<file path="src/rtl/issue_scheduler.sv">
// Scoreboard-based issue controller sitting between decode and the functional units.
// Tracks a busy bit per architectural register and reserves the single writeback port
// through a shift register. Branches are serialised (no issue until resolved). A drain
// request stops issue until all writebacks have retired.
//
// Ports:
//   clk, reset          clock (rising edge), synchronous active-high reset
//   inValid             decoded instruction presented this cycle
//   rs1, rs2, rd        source / destination register indices
//   useRs1, useRs2      instruction reads rs1 / rs2
//   writesRd            instruction writes rd
//   lat                 FU latency (0 -> 1, >MAXLAT -> MAXLAT)
//   isBranch            instruction is a branch/jump
//   brResolved, brTaken branch outcome (only meaningful while waiting on a branch)
//   drainReq            drain request, sampled while running
//   issue, stall        combinational accept / reject of the presented instruction
//   hazard              combinational RAW hazard flags {rs2, rs1}
//   wbValid, wbRd       registered writeback slot for this cycle
//   redirect            registered pulse: taken branch resolved
//   drainDone           registered pulse: drain complete
module issue_scheduler #(
  parameter int unsigned NREGS  = 32,
  parameter int unsigned MAXLAT = 8,
  parameter int unsigned LATW   = 4
) (
  input  logic            clk,
  input  logic            reset,
  input  logic            inValid,
  input  logic [4:0]      rs1,
  input  logic [4:0]      rs2,
  input  logic [4:0]      rd,
  input  logic            useRs1,
  input  logic            useRs2,
  input  logic            writesRd,
  input  logic [LATW-1:0] lat,
  input  logic            isBranch,
  input  logic            brResolved,
  input  logic            brTaken,
  input  logic            drainReq,
  output logic            issue,
  output logic            stall,
  output logic [1:0]      hazard,
  output logic            wbValid,
  output logic [4:0]      wbRd,
  output logic            redirect,
  output logic            drainDone
);

  localparam int unsigned IDXW = (MAXLAT > 1) ? $clog2(MAXLAT) : 1;
  localparam int unsigned EXTW = $clog2(MAXLAT + 1);

  localparam logic [1:0] StRun    = 2'd0;
  localparam logic [1:0] StBrWait = 2'd1;
  localparam logic [1:0] StDrain  = 2'd2;

  logic [1:0]              state_q, state_d;
  logic [NREGS-1:0]        busy_q, busy_d;
  // Slot k holds the writeback due k cycles from now; slot 0 drives the wb outputs.
  logic [MAXLAT-1:0]       res_v_q, res_v_d;
  logic [MAXLAT-1:0][4:0]  res_rd_q, res_rd_d;
  logic                    redirect_q, redirect_d;
  logic                    drain_done_q, drain_done_d;

  logic [LATW-1:0]         lat_eff;
  logic [LATW-1:0]         lat_m1;
  logic [MAXLAT:0]         res_ext;
  logic                    wb_conflict;
  logic                    wr_en;
  logic                    alloc;
  logic                    drain_clear;

  always_comb begin
    if (lat == '0) begin
      lat_eff = LATW'(1);
    end else if (lat > LATW'(MAXLAT)) begin
      lat_eff = LATW'(MAXLAT);
    end else begin
      lat_eff = lat;
    end
  end

  assign lat_m1 = lat_eff - LATW'(1);

  // Slot MAXLAT is never occupied at the moment of checking, hence the zero pad.
  assign res_ext     = {1'b0, res_v_q};
  assign wb_conflict = res_ext[lat_eff[EXTW-1:0]];

  assign wr_en  = writesRd && (rd != 5'd0);
  assign hazard = {useRs2 & busy_q[rs2], useRs1 & busy_q[rs1]};
  assign issue  = inValid && (state_q == StRun) && (hazard == 2'b00) &&
                  !(wr_en && (busy_q[rd] || wb_conflict));
  assign stall  = inValid & ~issue;
  assign alloc  = issue & wr_en;

  // Reservation shift plus new allocation.
  always_comb begin
    res_v_d  = '0;
    res_rd_d = '0;
    for (int k = 0; k < int'(MAXLAT) - 1; k++) begin
      res_v_d[k]  = res_v_q[k+1];
      res_rd_d[k] = res_rd_q[k+1];
    end
    if (alloc) begin
      res_v_d[lat_m1[IDXW-1:0]]  = 1'b1;
      res_rd_d[lat_m1[IDXW-1:0]] = rd;
    end
  end

  // Retire clears and issue sets hit different registers (WAW stall guarantees it).
  always_comb begin
    busy_d = busy_q;
    if (res_v_q[0]) begin
      busy_d[res_rd_q[0]] = 1'b0;
    end
    if (alloc) begin
      busy_d[rd] = 1'b1;
    end
    busy_d[0] = 1'b0;
  end

  // Looking at next-state lets drainDone land in the cycle right after the last retire.
  assign drain_clear = (busy_d == '0) && (res_v_d == '0);

  always_comb begin
    state_d      = state_q;
    redirect_d   = 1'b0;
    drain_done_d = 1'b0;
    case (state_q)
      StRun: begin
        if (issue && isBranch) begin
          state_d = StBrWait;
        end else if (drainReq && !issue) begin
          state_d = StDrain;
        end
      end
      StBrWait: begin
        if (brResolved) begin
          state_d    = StRun;
          redirect_d = brTaken;
        end
      end
      StDrain: begin
        if (drain_clear) begin
          state_d      = StRun;
          drain_done_d = 1'b1;
        end
      end
      default: state_d = StRun;
    endcase
  end

  always_ff @(posedge clk) begin
    if (reset) begin
      state_q      <= StRun;
      busy_q       <= '0;
      res_v_q      <= '0;
      res_rd_q     <= '0;
      redirect_q   <= 1'b0;
      drain_done_q <= 1'b0;
    end else begin
      state_q      <= state_d;
      busy_q       <= busy_d;
      res_v_q      <= res_v_d;
      res_rd_q     <= res_rd_d;
      redirect_q   <= redirect_d;
      drain_done_q <= drain_done_d;
    end
  end

  assign wbValid   = res_v_q[0];
  assign wbRd      = res_rd_q[0];
  assign redirect  = redirect_q;
  assign drainDone = drain_done_q;

endmodule
</file>
<file path="config.mk">
export PLATFORM = asap7
export DESIGN_NAME = issue_scheduler
export DESIGN_NICKNAME = d
export VERILOG_FILES = /design/src/rtl/issue_scheduler.sv
export SDC_FILE = /design/constraint.sdc
export NUM_CORES = 1
export LEC_CHECK = 0
export ABC_AREA = 1
export BUFFER_PORTS_ARGS = -buffer_cell BUFx2_ASAP7_75t_R
export CAP_MARGIN = 20
export CORE_MARGIN = 2
export CORE_UTILIZATION = 46
export CORNER = WC
export DETAILED_ROUTE_END_ITERATION = 7
export PLACE_DENSITY = 0.7
export REMOVE_ABC_BUFFERS = 1
export SETUP_SLACK_MARGIN = 15.0
export SYNTH_ARGS = -nofsm -noshare
export SYNTH_HDL_FRONTEND = slang
export SYNTH_SLANG_ARGS = --single-unit
</file>
<file path="constraint.sdc">
# times in ps, capacitances in fF
create_clock -name clk -period 930 [get_ports clk]
set_input_delay 279 -clock clk [delete_from_list [all_inputs] [get_ports clk]]
set_output_delay 279 -clock clk [all_outputs]
set_load 1 [all_outputs]
</file>
==> results of run 1 <==
-- sequential cells by signal, summed over array words and instances, names as in the netlist --
| signal | cells |
|---|---|
| wbRd | 5 |
| res_v_q | 8 |
| busy_q | 31 |
| state_q | 2 |
| res_rd_q | 35 |
| drainDone | 1 |
| redirect | 1 |
-- cells in the mapped netlist, types with 2 or more instances --
library cell / instances / area, um^2
AND2x2: 34 / 2.97
AND3x1: 33 / 2.89
AO21x1: 38 / 3.32
AOI211x1: 3 / 0.525
AOI21x1: 118 / 13.8
AOI22x1: 15 / 2.19
BUFx12f: 2 / 0.525
BUFx2: 30 / 2.19
BUFx3: 8 / 0.700
BUFx4f: 3 / 0.350
BUFx5: 3 / 0.350
BUFx6f: 7 / 1.02
DFFHQNx1: 83 / 24.2
INVx1: 125 / 5.47
INVx2: 5 / 0.292
NAND2x1: 80 / 7.00
NAND3x1: 5 / 0.802
NOR2x1: 104 / 9.10
NOR2x2: 3 / 0.437
OA211x2: 12 / 1.40
OA21x2: 26 / 2.65
OAI21x1: 61 / 7.12
OR3x1: 7 / 0.612
-- how the worst max path moves through the flow --
stage            from    end  cells after the start
3_5_place_dp   rs2[0]  stall                     11
3_3_place_gp   rs2[0]  stall                     11
5_1_grt        rs1[0]  stall                     11
2_1_floorplan   rd[2]  issue                      9
4_1_cts        rs2[0]  stall                     12
6_report       rs1[0]  stall                     11
-- timing repair --
| item | in CTS | in global routing |
|---|---|---|
| setup endpoints to repair | 2 | 2 |
| resized for setup | 1 | 10 |
| setup buffers | 0 | 6 |
| endpoints found under the hold margin | 0 | 0 |
| pin swaps | 0 | 1 |
| cloned | 0 | 2 |
-- power breakdown --
group | switching, mW | leakage, nW | internal (mW)
Clock | 0.0345 | 28.9 | 0.0185
Combinational | 0.0246 | 976 | 0.0140
Sequential | 0.000971 | 209 | 0.0845
-- placed cells by master (no fill, tap or decap), types with 15 or more instances in the layout --
cell type	n
AND2x2	34
NOR2x1	104
AOI22x1	15
AND3x1	32
BUFx2	75
OAI21x1	61
NAND2x1	79
INVx1	124
DFFHQNx1	83
OA21x2	26
AO21x1	38
AOI21x1	118
-- area by class of cell --
type                       instances  area (um^2)  area share [%]
timing repair buffer              89         7.36            7.42
tap                              102         2.97            3.00
sequential                        83         24.2            24.4
multi-input combinational        546         56.0            56.5
inverter                         133         6.09            6.14
clock buffer                       9        0.919           0.926
clock inverter                     7         1.62            1.63
-- per-stage QoR --
stage               worst slack (ps)  util [%]
finish                          25.5      51.5
global route                    16.2      51.5
CTS                             15.1      50.9
detailed placement             0.702      49.6
global placement                4.62      49.6
floorplan                       40.2         -
-- critical path, cell delays in order --
cell and delay, ps:
BUFx2 28, BUFx6f 46, NOR2x1 37, OAI21x1 27, AOI21x1 22, OAI21x1 27, AOI21x1 21, OAI21x1 28
NAND2x2 25, OA21x2 39, BUFx2 31
-- cells by family (layout without fill, tap and decap cells) --
group                  Yosys count  after routing
buffers and inverters          186            238
DFF                             83             83
and+or+nand+nor                271            273
AOI/OAI and AO/OA              273            273
-- per-layer routing --
metal | track usage (%) | wire [um] | part of all wire [%]
M4 | 1.42 | 152 | 7.9
M3 | 14.7 | 962 | 50
M5 | 1.71 | 27 | 1.4
M6 | 0 | 0 | 0
M2 | 16.8 | 777 | 40
M7 | 0 | 0 | 0
==> impl_metrics.ini, run 1 <==
[timing]
finalSetupViolations = 0
hold_viol_final = 0
skew_ps = 8.25
fin_hold_ws_ps = 64.3
fmax_mhz = 1110
slew_violations = 0
rsz0062_at_grt = false
worstMarginPinSlew_ps = 184
min_period_ps = 905
setup_tns_ps = 0
max_slew_margin_pct = 42.5
fin_crit_sh_pct = 97.3

[pwr]
power.leakage_nw = 1210
ir_drop_mv = 0.754
p_per_area_nw_per_um2 = 1800
power_uw = 178

[job]
drv_cap = 0

[setup_path]
r2r-end = drainDone
start_kind = input pin
end_kind = output port
timing.rr.start = busy_q[1]
cp_max_fo = 22
worstSetupPathType = in2out
r2r_cells = 19
required_ps = 651
critPathArrivalTime_ps = 626
regToRegSetupSlack_ps = 256

[clock_tree]
cts_htree_levels = 3
cts_root_buf = BUFx4
cts.clk_slew.worst_paths_ps = 46
cts.sinks = 83
clk_path_buf_depth = 2
cts_tree = done
clk_latency_ps = 99
numCtsBuffers = 9
hold_buffers = 0

[logic_synthesis]
ys_types = 31
yosys.area_share.xor_xnor_pct = 0
yosysWarnings = 1
synth_comb_area_leader = compound AO/OA/AOI/OAI gates
seq_area_frac_synth_pct = 26.6
yosys.area_share.simple_pct = 27.1
syn_area_um2 = 91.0
syn_area_per_cell_um2 = 0.112
synth_ff_type = DFFHQNx1
synth_compound_area_share_pct = 34.0
ys_ff_latch = 83
synthCells = 813
synth-adder-area-share_pct = 0
ys_async_sr_fraction_pct = 0

[placed_design]
io_buffers = 40
placed_cells = 945
gp_routability_congestion = 0.566
placed_cell_area_um2 = 95.5
place_hpwl_um = 1540

[die]
ios = 41
core.rowCount = 51
initial_core_util_pct = 47.3
fp.dieW_um = 18.1
core_um2 = 193
die-area_um2 = 326
fp.dieH_um = 18.1

[drt]
vias = 6640
wire_per_inst_um = 1.98
totalWireLength_um = 1920
ant_nets = 0
drtPass1Iterations = 3
drc = 0
drt_iter0_markers = 97
vias_per_cell = 6.85

[grt]
grt_use_total_pct = 7.17
grt_start_max_net_pins = 34
grt_pass1_wl_um = 3010
grt-ovfl-total = 0
grt_pass1_vias = 6002

[worst_hold_path]
min_to = res_rd_q[8]
hold_start = res_rd_q[13]
hold_path_class = reg2reg
hold_depth = 1

[finish]
layout-drive-gt1-share_pct = 22.6
antenna_cells = 0
fin_nets = 891
fin_cells = 969
nFillCells = 1063
area_growth_pct = 8.99
finalInstanceArea_um2 = 99.2

[status]
status = complete, no violations
Note: power is estimated with default switching activity, not from simulation.
==> run 2: changes to the inputs <==
RECOVER_POWER = 50   (was not set)
==> run 2 against run 1 <==
Against the previous run: clock skew about the same; setup slack got worse by 1.2 ps; largest power group unchanged; clock power about the same; final cell count unchanged; first-iteration DRC count decreased by 5.2%; register-to-register slack got worse by 32 ps; largest cell class unchanged; cell area decreased by 0.22%.
==> impl_metrics.ini, run 2 (synthesis gave the netlist of run 1 again) <==
[finish]
multi_input_area_um2 = 56.0
antenna_cells = 0
finalInstanceArea_um2 = 99.0
top_register = res_rd_q
layout-drive-gt1-share_pct = 22.6
area_growth_pct = 8.75
layout_common_cells = INVx1 (124), AOI21x1 (118), NOR2x1 (104), DFFHQNx1 (83), BUFx2 (80)
top_regs = res_rd_q (35), busy_q (31), res_v_q (8)
fin_cells = 969
largest_reg_flops = 35
regArea_um2 = 24.2
nFillCells = 1065
fin_nets = 891
final_common_cell = INVx1

[timing]
min_period_ps = 906
rsz0062_at_grt = false
finalSetupViolations = 0
hold_viol_final = 0
layout_setup_ws_ps = 24.2
worstMarginPinSlew_ps = 224
fmax_mhz = 1100
setup_tns_ps = 0
max_slew_margin_pct = 30.1
slew_violations = 0
fin_crit_sh_pct = 97.4
skew_ps = 8.25

[clock_tree]
cts.clk_slew.worst_paths_ps = 46
cts_tree = done
clk_latency_ps = 100
cts_htree_levels = 3
clk_path_buf_depth = 2
cts_root_buf = BUFx4
numCtsBuffers = 9
hold_buffers = 0
cts.sinks = 83

[die]
core_um2 = 193
fp.dieH_um = 18.1
core.rowCount = 51
initial_core_util_pct = 47.3
die-area_um2 = 326
ios = 41
fp.dieW_um = 18.1

[grt]
grt_use_total_pct = 7.17
grt_pass1_vias = 6002
grt-ovfl-total = 0
grt_start_max_net_pins = 34
grt_pass1_wl_um = 3010

[pwr]
p_per_area_nw_per_um2 = 1800
ir_drop_mv = 0.751
power_uw = 178
power.leakage_nw = 1210

[drt]
ant_nets = 0
drtPass1Iterations = 3
vias = 6630
drc = 0
wire_per_inst_um = 1.98
drt_iter0_markers = 92
totalWireLength_um = 1920
vias_per_cell = 6.84

[placed_design]
placed_cells = 945
gp_routability_congestion = 0.566
io_buffers = 40
place_hpwl_um = 1540
pre_cts_ws_ps = 0.702
placed_cell_area_um2 = 95.5

[setup_path]
worstSetupPathType = in2out
critPathArrivalTime_ps = 627
cp_max_fo = 22
end_kind = output port
required_ps = 651
start_kind = input pin

[job]
drv_cap = 0

[worst_hold_path]
hold_path_class = reg2reg

[status]
status = complete, no violations
==> run 2: changes by cell type in the layout (fill, tap and decap cells not counted) <==
cell | previous run | this run
BUFx2 | 75 | 80
BUFx3 | 4 | 2
BUFx6f | 8 | 6
BUFx5 | 1 | 0
==> run 2: worst paths after layout <==
path,startpoint,to,slack (ps),depth (start not counted)
worst max-delay path,rs1[0],stall,24,11
worst min-delay path,res_rd_q[5],wbRd[0],64,1
worst max register to register,busy_q[1],drainDone,223,19
worst min register to register,res_rd_q[5],wbRd[0],64,1
==> run 2: critical path, cell delays in order <==
cell	delay, ps
BUFx2	28
BUFx6f	45
NOR2x1	37
OAI21x1	28
AOI21x1	23
OAI21x1	27
AOI21x1	21
OAI21x1	28
NAND2x2	25
OA21x2	39
BUFx2	31
==> run 2: routing by layer <==
| metal | track usage, % | wire, um |
|---|---|---|
| M2 | 16.8 | 772 |
| M3 | 14.7 | 957 |
| M4 | 1.42 | 160 |
| M5 | 1.71 | 27 |
| M6 | 0 | 0 |
| M7 | 0 | 0 |
==> run 2: per-stage QoR <==
stage               hold slack (ps)  util [%]
floorplan                      69.6         -
global placement               69.8      49.6
detailed placement             70.6      49.6
CTS                            65.9      50.9
global route                   65.7      51.4
finish                         64.3      51.4
==> run 2: what timing repair did <==
action,4_1_cts,5_1_grt
cloned,0,2
gates resized for setup,1,10
pin swaps,0,1
setup buffers,0,6
endpoints found under the setup margin,2,2
==> run 2: layout make-up <==
| class | count | share of cell area (%) |
|---|---|---|
| multi-input combinational | 546 | 56.6 |
| tap | 102 | 3.00 |
| inverter | 133 | 6.16 |
| sequential | 83 | 24.5 |
| clock inverter | 7 | 1.63 |
| timing repair buffer | 89 | 7.22 |
| clock buffer | 9 | 0.928 |
==> run 2: power breakdown <==
part	switching, mW	internal [mW]
clock network	0.0345	0.0185
registers	0.000969	0.0845
logic	0.0245	0.0137
total	0.0600	0.117
==> run 3: changes to the inputs <==
clock period = 870 ps   (was 930 ps; I/O delays follow)
==> run 3 against run 2 <==
Against the previous run: combinational power up 21%; hold slack better by 0.19 ps; clock-buffer cell count up 1; sequential cell count stayed put; highest routed layer unchanged; final cell count up 10%; via count is 7.2% higher; largest cell class unchanged; critical path depth up 2; sequential power is 7.0% higher; global-route usage increased by 0.29 points; setup slack got worse by 5.7 ps; cell area rose by 8.8%.
==> impl_metrics.ini, run 3 (synthesis gave the netlist of run 1 again) <==
[status]
status = complete, no violations

[pwr]
seqPwrFrac_pct = 45.5
power_frac_comb_pct = 23.6
power_switching_uw = 63.2
ir_drop_mv = 0.792
power.leakage_nw = 1380
p_sw_share_pct = 31.4
pwr-share-clk_pct = 30.9
intPower_uw = 137
p_per_area_nw_per_um2 = 1870

[grt]
grt-ovfl-total = 0
grt_pass1_wl_um = 3160
grt_pass1_vias = 6346
grt_start_max_net_pins = 36
grt_use_total_pct = 7.46

[finish]
finalInstanceArea_um2 = 108
antenna_cells = 0
fin_nets = 992
top_register = res_rd_q
top_regs = res_rd_q (35), busy_q (31), res_v_q (8)
regArea_um2 = 24.2
multi_input_area_um2 = 55.9
largest_reg_flops = 35
nFillCells = 1067
area_growth_pct = 18.4
final_util_pct = 55.9
layout-drive-gt1-share_pct = 30.4
layout_common_cells = BUFx2 (164), INVx1 (123), AOI21x1 (118), NOR2x1 (106), DFFHQNx1 (83)
final_common_cell = BUFx2

[drt]
vias = 7105
m2_length_um = 801
wl_m3_um = 1050
route.m4.wl_um = 141
totalWireLength_um = 2020
drtPass1Iterations = 3
top_layer_used = M5
vias_per_cell = 6.64
drc = 0
ant_nets = 0
wire_per_inst_um = 1.89
drt_iter0_markers = 96

[setup_path]
r2r-end = drainDone
path_delay_family = compound AO/OA/AOI/OAI gates
crit_path_cell_trace = BUFx12f, INVx5, BUFx12f, BUFx12f, NOR2x1, OAI21x1, AOI21x1, OAI21x1, AOI21x1, OAI21x1, NAND2x2, OA21x2, BUFx3
critPathArrivalTime_ps = 590
worstSetupPathType = in2out
cp_slowest_stage_delay_ps = 40
timing.rr.start = busy_q[1]
regToRegSetupSlack_ps = 175
slowest_stage = OA21x2
crit_buf_inv = 5
start_kind = input pin
cp_max_fo = 8
r2r_cells = 19
end_kind = output port
required_ps = 609

[worst_hold_path]
hold_depth = 1
hold_path_class = reg2reg
hold_start = res_rd_q[33]
min_to = res_rd_q[28]

[clock_tree]
cts_tree = done
cts_root_buf = BUFx4
clk_path_buf_depth = 2
numCtsBuffers = 9
cts_htree_levels = 3
cts.clk_slew.worst_paths_ps = 45
clk_latency_ps = 97
cts.sinks = 83

[die]
core_um2 = 193
fp.dieH_um = 18.1
initial_core_util_pct = 47.3
die-area_um2 = 326
core.rowCount = 51
ios = 41
fp.dieW_um = 18.1

[timing]
slew_violations = 0
min_period_ps = 851
skew_ps = 8.27
finalSetupViolations = 0
max_slew_margin_pct = 22.6
hold_viol_final = 0
fmax_mhz = 1170
fin_crit_sh_pct = 97.9
rsz0062_at_grt = true
worstMarginPinSlew_ps = 248

[placed_design]
io_buffers = 40
place_hpwl_um = 1630
placed_cell_area_um2 = 102
gp_routability_congestion = 0.597

[job]
drv_cap = 0
## run 3: cell types whose count changed in the layout (fill, tap and decap cells not counted), sizes merged
cell,delta
BUF,+101
NOR2,+1
CKINVDC,-1
## run 3: layer usage
layer,track usage (%),vias up
M5,1.29,0
M1,-,2912
M7,0,-
M4,1.48,34
M6,0,0
M3,16.0,329
M2,17.1,3830
## run 3: timing repair
action	4_1_cts	5_1_grt
pin swaps	4	25
setup buffers	4	15
resized for setup	8	28
cloned	1	3
hold buffers	0	0
endpoints found under the setup margin	2	2
## run 3: worst max-delay path by stage
stage | from | end | slack (ps) | cells after the start
after floorplan | rd[2] | issue | 16 | 9
after global placement | rd[1] | stall | -26 | 12
after detailed placement | rd[1] | issue | -28 | 12
after CTS | rs1[0] | stall | 15 | 12
after global routing | rs1[0] | stall | 6 | 13
final | rs1[0] | stall | 19 | 13
## run 3: through the flow
step	setup TNS (ps)	worst slack [ps]	instances	hold slack (ps)	total power, mW
after floorplan	0	16.2	760	69.6	0.122
after global placement	-51.5	-25.9	1031	69.8	0.140
after detailed placement	-57.5	-28.1	1031	70.7	0.141
after CTS	0	15.1	1052	65.3	0.200
after global routing	0	5.94	1070	65.3	0.207
final	0	18.5	1070	64.5	0.201
## run 3: power groups by stage
stage / combinational [mW] / clock, mW / sequential (mW)
finish: 0.0476 / 0.0622 / 0.0917
global route: 0.0498 / 0.0656 / 0.0917
CTS: 0.0459 / 0.0627 / 0.0917
detailed placement: 0.0450 / 0 / 0.0956
global placement: 0.0448 / 0 / 0.0956
floorplan: 0.0261 / 0 / 0.0954
## run 3: area by class of cell
class,instances,area share (%)
Inverter,133,5.71
Timing Repair Buffer,189,14.8
Tap cell,102,2.76
Clock buffer,10,1.26
Multi-Input combinational cell,547,51.9
Clock inverter,6,1.12
Sequential cell,83,22.5
